File: src/rtl/spike_rate_encoder.sv
// spike_rate_encoder: turns one pixel vector per window into rate-coded
// spike trains. Each channel adds its pixel value into a phase accumulator
// every issued timestep. The carry out of that addition is the spike, so
// channel i fires floor(pixel_i * WINDOW_LEN / 2^PIXEL_WIDTH) times per window.
// A neuron_rst pulse precedes every window, so downstream neurons start clean.
module spike_rate_encoder #(
   parameter int NUM_INPUTS  = 4,
   parameter int PIXEL_WIDTH = 8,
   parameter int WINDOW_LEN  = 256
) (
   input  logic                              clk,
   input  logic                              rst,
   input  logic                              pixel_valid,
   output logic                              pixel_ready,
   input  logic [NUM_INPUTS*PIXEL_WIDTH-1:0] pixel_data,
   input  logic                              step_en,
   output logic [NUM_INPUTS-1:0]             spike_out,
   output logic                              spike_valid,
   output logic                              neuron_rst,
   output logic                              window_done,
   output logic [15:0]                       step_count
);

   typedef enum logic [1:0] {
      ST_IDLE = 2'd0,
      ST_RUN  = 2'd1,
      ST_DONE = 2'd2
   } state_t;

   localparam logic [15:0] WINDOW_LEN_C = 16'(WINDOW_LEN);

   state_t                                   state_q, state_d;
   logic [NUM_INPUTS*PIXEL_WIDTH-1:0]        pix_q, pix_d;
   logic [NUM_INPUTS-1:0][PIXEL_WIDTH-1:0]   acc_q, acc_d;
   logic [NUM_INPUTS-1:0]                    spike_out_q, spike_out_d;
   logic                                     spike_valid_q, spike_valid_d;
   logic                                     neuron_rst_q, neuron_rst_d;
   logic                                     window_done_q, window_done_d;
   logic                                     pixel_ready_q, pixel_ready_d;
   logic [15:0]                              step_count_q, step_count_d;
   logic [PIXEL_WIDTH:0]                     sum_s [NUM_INPUTS];

   // Per-channel accumulator plus pixel, one bit wider so the carry is the spike.
   always_comb begin
      for (int i = 0; i < NUM_INPUTS; i++) begin
         sum_s[i] = {1'b0, acc_q[i]} + {1'b0, pix_q[i*PIXEL_WIDTH +: PIXEL_WIDTH]};
      end
   end

   // Next-state and next-output logic. Pulse outputs default low every cycle.
   always_comb begin
      state_d       = state_q;
      pix_d         = pix_q;
      acc_d         = acc_q;
      step_count_d  = step_count_q;
      spike_out_d   = '0;
      spike_valid_d = 1'b0;
      neuron_rst_d  = 1'b0;
      window_done_d = 1'b0;
      pixel_ready_d = 1'b0;
      case (state_q)
         ST_IDLE: begin
            if (pixel_valid && pixel_ready_q) begin
               pix_d        = pixel_data;
               acc_d        = '0;
               step_count_d = 16'd0;
               neuron_rst_d = 1'b1;
               state_d      = ST_RUN;
            end else begin
               pixel_ready_d = 1'b1;
            end
         end
         ST_RUN: begin
            if (step_en) begin
               for (int i = 0; i < NUM_INPUTS; i++) begin
                  acc_d[i]       = sum_s[i][PIXEL_WIDTH-1:0];
                  spike_out_d[i] = sum_s[i][PIXEL_WIDTH];
               end
               spike_valid_d = 1'b1;
               step_count_d  = step_count_q + 16'd1;
               // The last step of the window shows its spikes together with window_done.
               if ((step_count_q + 16'd1) == WINDOW_LEN_C) begin
                  window_done_d = 1'b1;
                  state_d       = ST_DONE;
               end else begin
                  state_d = ST_RUN;
               end
            end else begin
               state_d = ST_RUN;
            end
         end
         ST_DONE: begin
            state_d       = ST_IDLE;
            pixel_ready_d = 1'b1;
         end
         default: begin
            state_d       = ST_IDLE;
            pixel_ready_d = 1'b1;
         end
      endcase
   end

   // State and output registers. Reset wins over every other update, including mid-window.
   always_ff @(posedge clk) begin
      if (rst) begin
         state_q       <= ST_IDLE;
         pix_q         <= '0;
         acc_q         <= '0;
         step_count_q  <= 16'd0;
         spike_out_q   <= '0;
         spike_valid_q <= 1'b0;
         neuron_rst_q  <= 1'b0;
         window_done_q <= 1'b0;
         pixel_ready_q <= 1'b1;
      end else begin
         state_q       <= state_d;
         pix_q         <= pix_d;
         acc_q         <= acc_d;
         step_count_q  <= step_count_d;
         spike_out_q   <= spike_out_d;
         spike_valid_q <= spike_valid_d;
         neuron_rst_q  <= neuron_rst_d;
         window_done_q <= window_done_d;
         pixel_ready_q <= pixel_ready_d;
      end
   end

   assign pixel_ready = pixel_ready_q;
   assign spike_out   = spike_out_q;
   assign spike_valid = spike_valid_q;
   assign neuron_rst  = neuron_rst_q;
   assign window_done = window_done_q;
   assign step_count  = step_count_q;

endmodule

File: config.mk
export PLATFORM = asap7
export DESIGN_NAME = spike_rate_encoder
export DESIGN_NICKNAME = d
export VERILOG_FILES = /design/src/rtl/spike_rate_encoder.sv
export SDC_FILE = /design/constraint.sdc
export NUM_CORES = 1
export LEC_CHECK = 0
export ABC_AREA = 1
export ABC_CLOCK_PERIOD_IN_PS = 705
export BUFFER_PORTS_ARGS = -buffer_cell BUFx2_ASAP7_75t_R
export CAP_MARGIN = 20
export CORE_ASPECT_RATIO = 1.5
export CORE_UTILIZATION = 45
export CORNER = BC
export DETAILED_ROUTE_END_ITERATION = 10
export GPL_ROUTABILITY_DRIVEN = 0
export PLACE_DENSITY = 0.66
export SLEW_MARGIN = 10
export SYNTH_ARGS = -nofsm -noshare
export SYNTH_HDL_FRONTEND = slang
export SYNTH_SLANG_ARGS = --single-unit
File: constraint.sdc
# times in ps, capacitances in fF
create_clock -name clk -period 705 [get_ports clk]
set_input_delay 0 -clock clk [delete_from_list [all_inputs] [get_ports clk]]
set_output_delay 0 -clock clk [all_outputs]
set_load 2 [all_outputs]
==> qor.txt, run 1 <==
Power density over cell area - 4510 mW/mm^2
Actual transition at the worst max-transition pin - 154 ps
Final setup violation count - 0
Worst-path clk slew - 21 ps
Core Region - 153 sq um
Maximum fanout encountered on the critical timing path - 25
Number of buffers inserted during clock tree synthesis - 9
Die Span X - 12.2 um
Proportion of synthesized chip area in sequential cells - 37.2%
Overall routing resource usage - 8.18%
Aggregate negative setup slack - 0 ps
Skew-Pair Late Insertion Delay - 48 ps
Number of cells on the worst hold path - 5
Via count - 5090
Initial Util - 46.0%
Die Height - 17.3 um
Via/cell ratio - 5.84
Clock buffer depth - 2
Remaining Overflow, GRT - 0
Post-detailed-routing wire length - 1370 um
Launch point of the worst hold path - pixel_valid
Post-route standard cell area excluding fillers - 88.3 sq um
Period utilization - 41.2%
Number of warnings reported in the yosys synthesis log - 1
Unrepaired setup endpoints after global routing - false
Wire per inst - 1.57 um
Skew final - 3.54 ps
Count of port buffers added during placement - 59
Endpoint of the worst hold path - pixel_ready
Global-route wire length before repair - 2290 um
Area contributors post-synth - DFFHQNx1 (37%), NAND2x1 (7.4%), INVx1 (7.1%)
Final worst path period need - 290 ps
Via count of the first global-routing pass - 5385
Wire length the detailed router placed on M2 - 470 um
Ant diodes - 0
Total Die Area - 212 sq um
Starting DRT DRC Count - 80
Routed wire length on M4 - 81 um
Final-layout fill cell count - 822
CP Data Arrival Time - 325 ps
Number of instances in the synthesized netlist - 569
Synth cell types - 33
Area occupied by registers - 26.2 sq um
Run status - finished clean
DPL Wire Length - 946 um
Cell area after technology mapping - 70.6 sq um
Drt drc - 0
Fraction of layout cells with a size suffix above 1 - 38.5%
Register-to-register path setup slack - 415 ps
Multi-input gate area - 37.6 sq um
Worst-case vdd ir drop - 1.72 mV
MaxCap Viol Count - 0
Synthesized area per cell - 0.124 sq um
# H-tree levels - 3
Post-route ant nets - 0
Fmax - 3.45 GHz
Area share of the leading cell type in the synthesized netlist - 37.2%
Max-slew headroom - 51.8%
Type of element capturing the critical path - flop
Crit path kind - flop to flop
Placement Cell Area - 76.7 sq um
Max-slew violation count - 0
Launching point of the worst reg2reg path - state_q[0]
Clock sinks - 90
Cell at the root of the clock tree - BUFx4
Count of endpoints failing hold in the final timing report - 0
Number of gates resized after cts - 0
Number of cells traversed by the worst register-to-register path - 7
Largest area contributor in the synthesized netlist - DFFHQNx1
FP Rows - 56
Synth-to-Final Area Change - 25.0%
Maximum number of pins on one net before global-route repair - 36
Worst Setup Start Kind - flop
Worst reg2reg path endpoint - acc_q[5]
Hold Path Class - input port to flop
Synthesized netlist net count - 615
Amount of wire on M3 after detailed routing - 782 um
Total iterations of the first detailed-routing run - 4
Top-level port count - 60
TritonCTS clock tree - built
Number of nets in the layout - 800
Leak - 53.3 nW
Total of flip-flops plus latches after synthesis - 90
Worst EP required - 740 ps
-- routing by layer --
layer	up-vias	GRT usage (%)	part of all wire [%]
M5	0	1.97	2.3
M6	0	0	0
M2	2712	15.2	34
M1	2175	-	-
M7	-	0	0
M3	166	19.7	57
M4	37	2.20	5.9
-- worst max-delay path: stages (launching register included) --
cell      delay [ps]
DFFHQNx1          43
INVx1             11
AND2x2            18
NAND2x2           15
NOR2x1            69
INVx1             74
AO21x1            30
OAI22x1            9
-- stage by stage --
stage	power [mW]	worst slack, ps	cells	utilization (%)	hold slack (ps)
floorplan	0.250	473	569	-	4.38
global placement	0.257	420	723	50.0	16.0
detailed placement	0.257	414	723	50.0	16.1
CTS	0.399	415	871	57.5	0.0237
global route	0.408	403	871	57.5	1.34
finish	0.399	415	871	57.5	1.49
-- cells in the final DEF (no fill, tap or decap), types with 7 or more instances in the layout --
cell type and count:
AND2x2 33, AND3x1 11, AO21x1 13, AO22x1 36
AO32x1 24, AOI21x1 10, BUFx2 193, BUFx4 9
DFFHQNx1 90, FAx1 10, INVx1 114, NAND2x1 60
NAND2x2 7, NOR2x1 55, OA21x2 10, OAI21x1 23
OAI22x1 8, OR2x2 9
-- power by group --
part	switching [mW]	leakage [nW]	internal, mW
clock network	0.0674	1.60	0.0647
registers	0.00698	14.8	0.200
logic	0.0283	36.9	0.0307
-- cells by family (layout without fill, tap and decap cells) --
logic type,count (synthesis),after routing,synth area share (%)
AND/OR/NAND/NOR,186,186,24.6
buffers and inverters,136,326,9.68
AO/OA/AOI/OAI,133,133,22.6
flip-flops,90,90,37.2
adder cells (fa/ha/maj),12,12,3.26
XOR/XNOR,12,12,2.77
-- repair_timing --
action / in CTS / in global routing
endpoints found under the setup margin: 0 / 0
hold endpoints to repair: 37 / 0
setup buffers: 0 / 0
hold buffers: 132 / 0
-- worst max-delay path by stage --
| stage | startpoint | to | slack [ps] | cells past startpoint |
|---|---|---|---|---|
| 3_3_place_gp | state_q[0] | acc_q[30] | 420 | 7 |
| 2_1_floorplan | acc_q[24] | acc_q[30] | 473 | 13 |
| 6_report | state_q[0] | acc_q[5] | 415 | 7 |
| 3_5_place_dp | state_q[0] | acc_q[30] | 414 | 7 |
| 5_1_grt | state_q[0] | acc_q[5] | 403 | 7 |
| 4_1_cts | state_q[0] | acc_q[5] | 415 | 7 |
-- cell usage after synthesis --
library cell  count
FAx1             10
BUFx6f            3
AO21x1           13
XOR2x2            5
DFFHQNx1         90
OR3x1             1
AOI22x1           1
INVx8             1
XNOR2x2           5
MAJx2             2
NAND3x1           3
NOR3x1            3
OAI22x1           8
NOR2x1           55
AOI21x1          10
OAI21x1          23
AO22x1           36
INVx1           114
OA211x2           5
NOR2x2            3
BUFx2            13
AOI211x1          3
AND2x4            1
INVx2             4
AND3x1           11
NAND2x2           7
NAND2x1          60
OA21x2           10
BUFx3             1
AND2x2           33
AO32x1           24
XOR2x1            2
OR2x2             9
-- registers in the layout, summed over array words and instances, names as in the netlist --
signal / flops
pix_q: 32
pixel_ready: 1
spike_valid: 1
window_done: 1
step_count: 16
state_q: 2
acc_q: 32
neuron_rst: 1
spike_out: 4
-- layout make-up --
type	instances	area share, %
Clock buffer	13	1.96
Clock inverter	3	0.248
Inverter	119	6.08
Multi-Input combinational cell	343	42.5
Sequential cell	90	29.7
Tap cell	112	3.70
Timing Repair Buffer	191	15.8
Note: power is estimated with default switching activity, not from simulation.
==> inputs of run 2 (changes only) <==
Settings changed: ABC_CLOCK_PERIOD_IN_PS 705 to 290.
Clock period 705 ps to 290 ps, I/O delays scaled along.
==> qor.txt, run 2 (synthesis gave the netlist of run 1 again) <==
Global-route wire length before repair - 2260 um (-1.5%)
Via/cell ratio - 5.90 (+1.0%)
Aggregate negative setup slack - 0 ps (unchanged)
Post-route ant nets - 0 (unchanged)
Post-route standard cell area excluding fillers - 87.9 sq um (-0.41%)
Launching point of the worst reg2reg path - acc_q[24]
Switching share of power - 25.6% (-0.18 points)
TritonCTS clock tree - built
Internal Power - 0.674 mW (+130%)
Worst-case vdd ir drop - 3.86 mV (+120%)
Final-layout fill cell count - 850 (+3.4%)
Synth-to-Final Area Change - 24.5%
Library cell contributing the largest single delay on the critical path - DFFHQNx1
Skew-Pair Late Insertion Delay - 48 ps (about the same)
Highest Signal Layer - M5
Worst Setup SP - acc_q[24]
Worst EP required - 330 ps (-409 ps)
Count of port buffers added during placement - 59 (unchanged)
Total iterations of the first detailed-routing run - 3 (-1)
Crit path kind - flop to flop
Sequential share of power - 55.8% (+3.8 points)
Maximum fanout encountered on the critical timing path - 2 (-92%)
Clock share of power - 28.3% (-4.8 points)
Worst-path clk slew - 19 ps (about the same)
Core Region - 153 sq um (unchanged)
Total Die Area - 212 sq um (unchanged)
Commonest cells after routing, fill and taps aside - BUFx2 (193), INVx1 (114), DFFHQNx1 (90)
Max-slew headroom - 54.8% (+3.0 points)
Fraction of power consumed by combinational cells - 15.9% (+1.1 points)
Skew final - 2.92 ps (-0.623 ps)
# H-tree levels - 3 (unchanged)
Leak - 52.9 nW (-0.68%)
Period utilization - 82.7% (+41 points)
Crit path depth - 13 (+6)
Wire length the detailed router placed on M2 - 462 um (-1.7%)
Max-slew violation count - 0 (unchanged)
Register-to-register path setup slack - 50 ps (-364 ps)
Run status - finished clean
Overall routing resource usage - 8.16% (-0.022 points)
Count of buffering cells on the critical path with inverters included - 3 (+1)
Number of cells traversed by the worst register-to-register path - 13 (+6)
Drt drc - 0 (unchanged)
Clock buffer depth - 2 (unchanged)
P_sw - 0.231 mW (+130%)
Wire per inst - 1.56 um (-0.91%)
Cell repeated most along the worst path - NAND2x1
Critical path, cell by cell - INVx1 > NAND2x1 > FAx1 > INVx1 > FAx1 > FAx1 > INVx1 > NAND2x1 > NAND2x1 > NAND2x1 > NOR2x1 > NOR2x1 > AO22x1
Via count of the first global-routing pass - 5337 (-0.89%)
Final worst path period need - 240 ps (-50.5 ps)
Worst reg2reg path endpoint - acc_q[30]
Number of nets in the layout - 803 (+0.38%)
Placement Cell Area - 76.9 sq um (+0.23%)
Critical path destination - acc_q[30]
Final setup violation count - 0 (unchanged)
Die Span X - 12.2 um (unchanged)
Remaining Overflow, GRT - 0 (unchanged)
Die Height - 17.3 um (unchanged)
Most common cell after layout, fill and taps aside - BUFx2
Power density over cell area - 10300 mW/mm^2 (+130%)
Unrepaired setup endpoints after global routing - false
MaxCap Viol Count - 0 (unchanged)
Worst Setup Start Kind - flop
Clock sinks - 90 (unchanged)
Number of buffers inserted during clock tree synthesis - 9 (unchanged)
Actual transition at the worst max-transition pin - 145 ps (-9.65 ps)
CP peak stage delay - 43 ps (-31 ps)
Via count - 5136 (+0.90%)
Post-detailed-routing wire length - 1350 um (-1.0%)
Count of endpoints failing hold in the final timing report - 0 (unchanged)
Ant diodes - 0 (unchanged)
Maximum number of pins on one net before global-route repair - 36 (unchanged)
Fmax - 4.17 GHz (+21%)
Initial Util - 46.0% (unchanged)
Hold Path Class - input port to flop
DPL Wire Length - 950 um (+0.44%)
CP Data Arrival Time - 280 ps (-45 ps)
Type of element capturing the critical path - flop
Starting DRT DRC Count - 62 (-23%)
Top-level port count - 60 (unchanged)
Cell at the root of the clock tree - BUFx4
Top cell family by delay on the critical path - simple AND/OR/NAND/NOR gates
Fraction of layout cells with a size suffix above 1 - 38.4% (-0.081 points)
Number of gates resized after cts - 0 (unchanged)
FP Rows - 56 (unchanged)
Amount of wire on M3 after detailed routing - 761 um (-2.7%)
Routed wire length on M4 - 78 um (-3.7%)
-- run 2: cell types whose count changed in the layout (fill, tap and decap cells not counted), sizes merged --
cell / previous run / this run
BUF: 204 / 206
INV: 122 / 119
-- run 2: power by group through the flow --
stage / combinational [mW] / sequential, mW / clock [mW]
finish: 0.144 / 0.505 / 0.256
global route: 0.151 / 0.506 / 0.273
CTS: 0.143 / 0.505 / 0.261
detailed placement: 0.103 / 0.523 / 0
global placement: 0.102 / 0.522 / 0
floorplan: 0.0873 / 0.521 / 0
-- run 2: final cells by class --
| class | count | area (sq um) | area share, % |
|---|---|---|---|
| multi-input combinational | 343 | 37.6 | 42.7 |
| sequential | 90 | 26.2 | 29.8 |
| timing repair buffer | 194 | 14.2 | 16.1 |
| inverter | 119 | 5.37 | 6.10 |
| tap | 112 | 3.27 | 3.71 |
| clock buffer | 12 | 1.34 | 1.53 |
-- run 2: per-layer routing --
layer	track usage, %	vias up
M1	-	2178
M2	14.6	2764
M3	19.3	148
M4	2.47	46
M5	2.88	0
M6	0	0
M7	0	-
-- run 2: worst register-to-register path: stages, from the launching register on --
cell      delay (ps)
DFFHQNx1          43
INVx1             11
NAND2x1           15
FAx1              15
INVx1             13
FAx1              21
FAx1              30
INVx1             12
NAND2x1           14
NAND2x1            9
NAND2x1           12
NOR2x1            13
NOR2x1             8
AO22x1            17
-- run 2: how the worst min path moves through the flow --
stage,from,endpoint,slack (ps),depth (start not counted)
2_1_floorplan,pixel_data[29],pix_q[29],4,1
3_3_place_gp,pixel_data[31],pix_q[31],16,2
3_5_place_dp,pixel_data[12],pix_q[12],16,2
4_1_cts,pixel_data[25],pix_q[25],0.1,5
5_1_grt,pixel_valid,pixel_ready,0.5,5
6_report,pixel_valid,pixel_ready,2,5
-- run 2: timing repair --
item / 4_1_cts / 5_1_grt
hold buffers: 131 / 2
endpoints found under the hold margin: 42 / 2
setup buffers: 0 / 0
-- run 2: through the flow --
| step | hold WS [ps] | total power [mW] | cells | util [%] | setup WS (ps) |
|---|---|---|---|---|---|
| after floorplan | 4.38 | 0.608 | 569 | - | 58.0 |
| after global placement | 16.0 | 0.624 | 725 | 50.1 | 51.1 |
| after detailed placement | 16.2 | 0.626 | 725 | 50.1 | 47.8 |
| after CTS | 0.118 | 0.909 | 868 | 57.2 | 50.5 |
| after global routing | 0.525 | 0.930 | 870 | 57.3 | 37.6 |
| final | 2.01 | 0.905 | 870 | 57.3 | 50.3 |
==> inputs of run 3 (changes only) <==
Settings changed: ABC_CLOCK_PERIOD_IN_PS 290 to 210, PLACE_DENSITY 0.66 to 0.68.
Clock period 290 ps to 210 ps, I/O delays scaled along.
==> qor.txt, run 3 (synthesis gave the netlist of run 1 again) <==
Actual transition at the worst max-transition pin - 87.3 ps (-57.3 ps)
Number of buffers inserted during clock tree synthesis - 9 (unchanged)
MaxCap Viol Count - 0 (unchanged)
Total Die Area - 212 sq um (unchanged)
Period utilization - 111% (+29 points)
Starting DRT DRC Count - 145 (+130%)
Clock sinks - 90 (unchanged)
Cell repeated most along the worst path - NAND2x1
Post-route ant nets - 0 (unchanged)
Critical path, cell by cell - INVx1 > NAND2x1 > FAx1 > INVx1 > FAx1 > FAx1 > INVx1 > NAND2x1 > NAND2x1 > NAND2x1 > NOR2x1 > NOR2x1 > AO22x1
CP Data Arrival Time - 275 ps (-5 ps)
Wire per inst - 1.52 um (-2.4%)
Type of element capturing the critical path - flop
Via/cell ratio - 5.85 (-0.85%)
Aggregate negative setup slack - -91.8 ps (-91.8 ps)
Global-route wire length before repair - 2360 um (+4.3%)
Worst Setup Start Kind - flop
Via count - 5297 (+3.1%)
Power density over cell area - 14500 mW/mm^2 (+41%)
Core Region - 153 sq um (unchanged)
Cell at the root of the clock tree - BUFx4
Fraction of layout cells with a size suffix above 1 - 41.6% (+3.2 points)
Initial Util - 46.0% (unchanged)
Count of placed standard cells in the final layout, fillers left out - 905 (+4.0%)
Count of port buffers added during placement - 59 (unchanged)
Overall routing resource usage - 8.37% (+0.21 points)
Number of nets in the layout - 834 (+3.9%)
Count of endpoints failing hold in the final timing report - 0 (unchanged)
Library cell contributing the largest single delay on the critical path - DFFHQNx1
Hold Path Class - input port to flop
Final worst path period need - 234 ps (-5.73 ps)
DPL Wire Length - 955 um (+0.53%)
Final setup violation count - 7 (+7)
Worst-path clk slew - 20 ps (about the same)
Placement Cell Area - 78.5 sq um (+2.0%)
Max-slew headroom - 72.7% (+18 points)
Placed instance count - 743 (+2.5%)
Via count of the first global-routing pass - 5599 (+4.9%)
Run status - finished with violations
Top cell family by delay on the critical path - simple AND/OR/NAND/NOR gates
Synth-to-Final Area Change - 29.5%
Commonest cells after routing, fill and taps aside - BUFx2 (194), INVx1 (114), DFFHQNx1 (89)
Worst setup margin - -24.0 ps (-74.3 ps)
Unrepaired setup endpoints after global routing - true
Maximum fanout encountered on the critical timing path - 2 (unchanged)
Top-level port count - 60 (unchanged)
Fmax - 4.27 GHz (+2.5%)
Worst EP required - 251 ps (-79 ps)
Remaining Overflow, GRT - 0 (unchanged)
Ant diodes - 0 (unchanged)
Clock buffer depth - 2 (unchanged)
Crit path kind - flop to flop
CP peak stage delay - 41 ps (about the same)
Register-to-register path setup slack - -24 ps (-74 ps)
Worst-case vdd ir drop - 5.72 mV (+48%)
Max-slew violation count - 0 (unchanged)
Total iterations of the first detailed-routing run - 4 (+1)
Die Span X - 12.2 um (unchanged)
Most common cell after layout, fill and taps aside - BUFx2
Count of buffering cells on the critical path with inverters included - 3 (unchanged)
Violated checks - setup timing
Maximum number of pins on one net before global-route repair - 36 (unchanged)
Leak - 58.0 nW (+9.7%)
Skew final - 3.65 ps (+0.731 ps)
FP Rows - 56 (unchanged)
# H-tree levels - 3 (unchanged)
Post-route standard cell area excluding fillers - 91.5 sq um (+4.0%)
Die Height - 17.3 um (unchanged)
Skew-Pair Late Insertion Delay - 49 ps (about the same)
Drt drc - 0 (unchanged)
Post-detailed-routing wire length - 1370 um (+1.5%)
TritonCTS clock tree - built
-- run 3: metrics by stage --
step | total power [mW] | worst slack, ps | hold WS, ps | util (%)
after floorplan | 0.839 | -22.0 | 4.38 | -
after global placement | 0.868 | -19.2 | 15.9 | 51.1
after detailed placement | 0.869 | -26.6 | 16.0 | 51.1
after CTS | 1.33 | -24.4 | 0.232 | 59.1
after global routing | 1.36 | -35.8 | 1.47 | 59.6
final | 1.33 | -24.0 | 1.88 | 59.6
-- run 3: final timing paths --
kind | from | endpoint | depth (start not counted)
worst min-delay path | pixel_data[16] | pix_q[16] | 5
worst max-delay path | acc_q[24] | acc_q[30] | 13
worst max register to register | acc_q[24] | acc_q[30] | 13
worst min register to register | acc_q[29] | acc_q[29] | 1
-- run 3: where the power goes --
group	internal (mW)	switching, mW	total (mW)
clock network	0.202	0.226	0.428
logic	0.110	0.0974	0.207
registers	0.673	0.0225	0.696
total	0.985	0.346	1.33
-- run 3: worst min-delay path, stage by stage --
cell and delay [ps]:
BUFx2 11, BUFx2 12, BUFx2 12, AO22x1 14, BUFx2 13
-- run 3: final cells by class --
cell class              count  area, sq um
fillers                   786         62.0
multi-input cells         343         37.8
flip-flops and latches     90         26.3
repair buffers            225         16.9
inverters                 119         5.37
well taps                 112         3.27
clock buffers              13         1.66
clock inverters             3        0.219
-- run 3: metal layers --
layer,global-route usage (%),routed length [um],vias up
M7,0,0,-
M6,0,0,0
M5,2.52,41,0
M4,2.11,87,51
M3,19.6,775,195
M2,16.0,468,2809
M1,-,-,2242
-- run 3: repair_timing --
item	in CTS	in global routing
pin swaps	8	13
hold buffers	134	0
endpoints found under the setup margin	4	11
resized for setup	2	3
gates cloned	0	0
setup buffers	4	8
endpoints found under the hold margin	44	0
